### config.mk
export PLATFORM = ihp-sg13g2
export DESIGN_NAME = descrambler_sync
export DESIGN_NICKNAME = d
export VERILOG_FILES = /design/src/rtl/descrambler_sync.sv
export SDC_FILE = /design/constraint.sdc
export NUM_CORES = 1
export LEC_CHECK = 0
export BUFFER_PORTS_ARGS = -buffer_cell sg13g2_buf_1
export CAP_MARGIN = 0
export CORE_AREA = 18 18 96 99
export DETAILED_ROUTE_END_ITERATION = 6
export DIE_AREA = 0 0 114 117
export GPL_ROUTABILITY_DRIVEN = 0
export PLACE_DENSITY = 0.6
export REMOVE_ABC_BUFFERS = 1
export SYNTH_ARGS = -nofsm -noshare
export SYNTH_HDL_FRONTEND = slang
export SYNTH_SLANG_ARGS = --single-unit
### constraint.sdc
create_clock -name clk -period 2.75 [get_ports clk]
set_input_delay 0.4125 -clock clk [delete_from_list [all_inputs] [get_ports clk]]
set_output_delay 0.4125 -clock clk [all_outputs]
set_load 0.05 [all_outputs]
### src/rtl/descrambler_sync.sv
// Frame-synchronous x^7+x^4+1 descrambler that self-seeds from the first 7 SERVICE bits.
// Define SERVICE_CHECK_EN to enable the sticky SERVICE/seed error flag; otherwise error is tied low.
module descrambler_sync #(
   parameter int FRAME_BITS = 4096,
   parameter int CNT_W      = 16
) (
   input  logic clk,
   input  logic rst_n,
   input  logic start,
   input  logic in_valid,
   input  logic in_bit,
   output logic out_bit,
   output logic out_valid,
   output logic busy,
   output logic done,
   output logic error
);

   typedef enum logic [1:0] {IDLE, SEED, SVC, DATA} state_t;

   localparam logic [CNT_W-1:0] SEED_LAST = CNT_W'(6);
   localparam logic [CNT_W-1:0] SVC_LAST  = CNT_W'(15);
   localparam logic [CNT_W-1:0] DATA_LAST = CNT_W'(FRAME_BITS - 1);

   state_t           state, state_nxt;
   logic [6:0]       s, s_nxt;
   logic [CNT_W-1:0] cnt, cnt_nxt;
   logic             out_bit_nxt, out_valid_nxt, busy_nxt, done_nxt;
   logic             fb;

   // s[6] is the oldest keystream bit, so the next keystream bit is s[6]^s[3]
   assign fb = s[6] ^ s[3];

   always_comb begin
      state_nxt     = state;
      s_nxt         = s;
      cnt_nxt       = cnt;
      out_bit_nxt   = out_bit;
      out_valid_nxt = 1'b0;
      done_nxt      = 1'b0;
      busy_nxt      = busy;
      if (state == IDLE) busy_nxt = 1'b0;
      if (in_valid) begin
         if (start) begin
            state_nxt = SEED;
            s_nxt     = {s[5:0], in_bit};
            cnt_nxt   = CNT_W'(1);
            busy_nxt  = 1'b1;
         end else begin
            case (state)
               SEED: begin
                  s_nxt   = {s[5:0], in_bit};
                  cnt_nxt = cnt + CNT_W'(1);
                  if (cnt == SEED_LAST) state_nxt = SVC;
               end
               SVC: begin
                  s_nxt = {s[5:0], fb};
                  if (cnt == SVC_LAST) begin
                     state_nxt = DATA;
                     cnt_nxt   = '0;
                  end else begin
                     cnt_nxt = cnt + CNT_W'(1);
                  end
               end
               DATA: begin
                  s_nxt         = {s[5:0], fb};
                  out_bit_nxt   = in_bit ^ fb;
                  out_valid_nxt = 1'b1;
                  if (cnt == DATA_LAST) begin
                     done_nxt  = 1'b1;
                     state_nxt = IDLE;
                     cnt_nxt   = '0;
                  end else begin
                     cnt_nxt = cnt + CNT_W'(1);
                  end
               end
               default: ;
            endcase
         end
      end
   end

   always_ff @(posedge clk or negedge rst_n) begin
      if (!rst_n) begin
         state     <= IDLE;
         s         <= '0;
         cnt       <= '0;
         out_bit   <= 1'b0;
         out_valid <= 1'b0;
         busy      <= 1'b0;
         done      <= 1'b0;
      end else begin
         state     <= state_nxt;
         s         <= s_nxt;
         cnt       <= cnt_nxt;
         out_bit   <= out_bit_nxt;
         out_valid <= out_valid_nxt;
         busy      <= busy_nxt;
         done      <= done_nxt;
      end
   end

`ifdef SERVICE_CHECK_EN
   logic err_set, err_clr;

   // Flag an all-zero recovered seed, or any reserved SERVICE bit that descrambles to 1
   always_comb begin
      err_clr = in_valid & start;
      err_set = 1'b0;
      if (in_valid && !start) begin
         if (state == SEED && cnt == SEED_LAST && {s[5:0], in_bit} == 7'd0) err_set = 1'b1;
         if (state == SVC && (in_bit ^ fb)) err_set = 1'b1;
      end
   end

   always_ff @(posedge clk or negedge rst_n) begin
      if (!rst_n)       error <= 1'b0;
      else if (err_clr) error <= 1'b0;
      else if (err_set) error <= 1'b1;
   end
`else
   assign error = 1'b0;
`endif

endmodule

==> impl_metrics.tcl <==
set metrics [dict create \
    status "finished clean" \
    synth_xor_area_share_pct 7.11 \
    tightest_slew_ns 0.503 \
    cts_setup_buffers 0 \
    ir_drop_uv 3980 \
    synth_compound_area_share_pct 5.95 \
    p_int_w 0.000915 \
    drive_gt1_share_pct 7.65 \
    htree_levels 3 \
    dieWidth_um 114 \
    worstPathArrival_ns 1.51 \
    vias 1094 \
    netlist_area_um2 2650 \
    core_um2 6170 \
    cts_sinks 29 \
    cap_viol_max_count 0 \
    synth_seq_cells 29 \
    start_util_pct 43.0 \
    cp-start-kind "register" \
    endpoint "cnt[15]$_DFFE_PN0P_" \
    final.min_clock_period_ns 1.42 \
    setup_viol 0 \
    grt_usage_pct 4.63 \
    maxSlewHeadroom_pct 80.0 \
    grt_antenna_before_repair 0 \
    grt_pass1_vias 1141 \
    seqPwrFrac_pct 64.1 \
    avgSynthCellArea_um2 18.2 \
    drc 0 \
    p_leak_nw 216 \
    ys_seq_area_share_pct 53.6 \
    grt_max_degree 9 \
    power_density_nw_per_um2 406 \
    combPwrFrac_pct 16.9 \
    synth.distinct_cells 27 \
    pin_count 10 \
    die_y_um 117 \
    r2r-start "cnt[1]$_DFFE_PN0P_" \
    path_clk_slew_ns 0.04 \
    crit_required_ns 2.84 \
    n_tap_cell 0 \
    yosys.area_share.simple_pct 25.2 \
    synthMuxAreaShare_pct 6.16 \
    synth_comb_area_leader "simple AND/OR/NAND/NOR gates" \
    grt_pass1_wl_mm 6.69 \
    overflow 0 \
    cts_hold_buffers 0 \
    worstSetupStartpoint "cnt[1]$_DFFE_PN0P_" \
    antenna_left 0 \
    first_pass_iters 4 \
    cts_buffers 9 \
    crit-reg2reg-capture "cnt[15]$_DFFE_PN0P_" \
    syn-instance-count 146 \
    r2r_setup_slack_ns 1.33 \
    fin_skew_ns 0.00326 \
    cts_max_path_buffers 2 \
    cts_resized 0 \
    pwr-share-clk_pct 18.9 \
    portBuffers 8 \
    cts_tree "done" \
    ys.warnings.count 1 \
    fin_crit_sh_pct 51.7 \
    hp-class "reg -> reg" \
    worstSetupEndpointType "register" \
    cp_slowest_cell "nor4_2" \
    die_area_um2 13300 \
    syn_to_final_growth_pct 8.82 \
    rr_worst_depth 5 \
    fill_cells 374 \
    critPathMostFrequentCell "nand4_1" \
    rsz0062_at_grt "false" \
    slew_viol_final 0 \
    diodes 0 \
    drv_fanout 0 \
    finalHoldViolCount 0 \
    switching_share_pct 21.9 \
    slowest_delay_ns 0.38 \
    final_net_count 174 \
    cp_max_fo 8 \
    max_freq_ghz 0.704 \
    synth_flop_cell "dfrbpq_1" \
    routedWlPerCell_um 23.0 \
    hpwl_mm 2.96 \
    root_buffer "buf_4" \
    drtIter0Drc 93 \
    setup_tns_ns 0 \
    timing.setup.critical_path_class "reg -> reg" \
    vias_per_cell 6.44 \
    wirelength_mm 3.92 \
    clk_latency_ns 0.22 \
    crit_chain "nand4_1, nor4_2, nand4_1, xor2_1, nor2_1" \
    fp-row-count 21 \
    p_total_w 0.00117 \
    p_sw_w 0.000257 \
]
-- sequential cells by signal, summed over array words and instances, names as in the netlist --
name,count
s,7
cnt,16
done,1
busy,1
state,2
out_valid,1
out_bit,1
-- critical path, delay by kind of cell (launching register included) --
kind | cells | cell delay [ns]
flops | 1 | 0.25
simple gates | 4 | 0.91
xor+xnor | 1 | 0.14
-- through the flow --
step	worst slack [ns]	instances	hold slack [ns]	instance area, um2	utilization (%)
after floorplan	1.56	141	0.294	2620	-
after global placement	1.31	158	0.304	2740	44.4
after detailed placement	1.26	158	0.307	2740	44.4
after CTS	1.35	170	0.317	2890	46.8
after global routing	1.19	170	0.327	2890	46.8
final	1.33	170	0.312	2890	46.8
-- cells in the final DEF (no fill, tap or decap), types with 3 or more instances in the layout --
cell type	instances
nor4_1	3
nand2b_1	3
dfrbpq_1	29
inv_1	5
mux2_1	9
nand2_1	10
and3_1	3
xor2_1	12
nand3_1	16
and2_1	4
nor2_1	14
buf_4	9
nor2b_1	3
a21oi_1	5
nand4_1	7
o21ai_1	8
buf_1	17
-- metal layers --
metal | vias to the layer above | wire length (um) | GRT usage [%]
Metal2 | 500 | 2120 | 11.5
Metal1 | 584 | - | -
Metal4 | 0 | 29 | 0
Metal3 | 10 | 1770 | 7.42
Metal5 | - | 0 | 0
-- worst min path at each step --
| stage | startpoint | endpoint | slack (ns) | depth (start not counted) |
|---|---|---|---|---|
| finish | busy$_DFF_PN0_ | busy$_DFF_PN0_ | 0.31 | 1 |
| global route | s[4]$_DFFE_PN0P_ | s[5]$_DFFE_PN0P_ | 0.33 | 1 |
| CTS | busy$_DFF_PN0_ | busy$_DFF_PN0_ | 0.32 | 1 |
| detailed placement | busy$_DFF_PN0_ | busy$_DFF_PN0_ | 0.31 | 1 |
| global placement | s[1]$_DFFE_PN0P_ | s[2]$_DFFE_PN0P_ | 0.30 | 1 |
| floorplan | cnt[3]$_DFFE_PN0P_ | cnt[3]$_DFFE_PN0P_ | 0.29 | 1 |
-- cell families (layout without fill, tap and decap cells) --
family	Yosys count	count (layout)
compound gates	16	16
xor+xnor	13	13
mux	9	9
buf+inv	7	31
flops	29	29
simple gates	71	71
other cells	1	1
-- layout make-up --
cell class,instances,area (um2),area share [%]
Tie cell,1,7.26,0.251
Inverter,2,10.9,0.377
Sequential cell,29,1420,49.2
Clock inverter,3,16.3,0.566
Clock buffer,9,131,4.53
Timing Repair Buffer,17,123,4.27
Multi-Input combinational cell,109,1180,40.8
-- synth_stat cells (2+ instances only) --
master    count  area [um2]
inv_1         2        10.9
nor4_1        3        32.7
a21oi_1       5        45.4
buf_1         5        36.3
and3_1        3        38.1
nand4_1       7        76.2
mux2_1        9         163
xor2_1       12         174
nand3_1      16         145
nand2b_1      3        27.2
nand2_1      10        72.6
and2_1        4        36.3
o21ai_1       8        72.6
nor2_1       14         102
dfrbpq_1     29        1420
a21o_1        2        25.4
nor2b_1       3        27.2
nor4_2        2        43.5
-- power by group through the flow --
stage	clock [W]	sequential [W]	combinational, W
after floorplan	0	0.000775	0.000122
after global placement	0	0.000756	0.000196
after detailed placement	0	0.000758	0.000198
after CTS	0.000229	0.000752	0.000200
after global routing	0.000250	0.000762	0.000220
final	0.000222	0.000752	0.000199
Power figures use the tool's default switching activity.
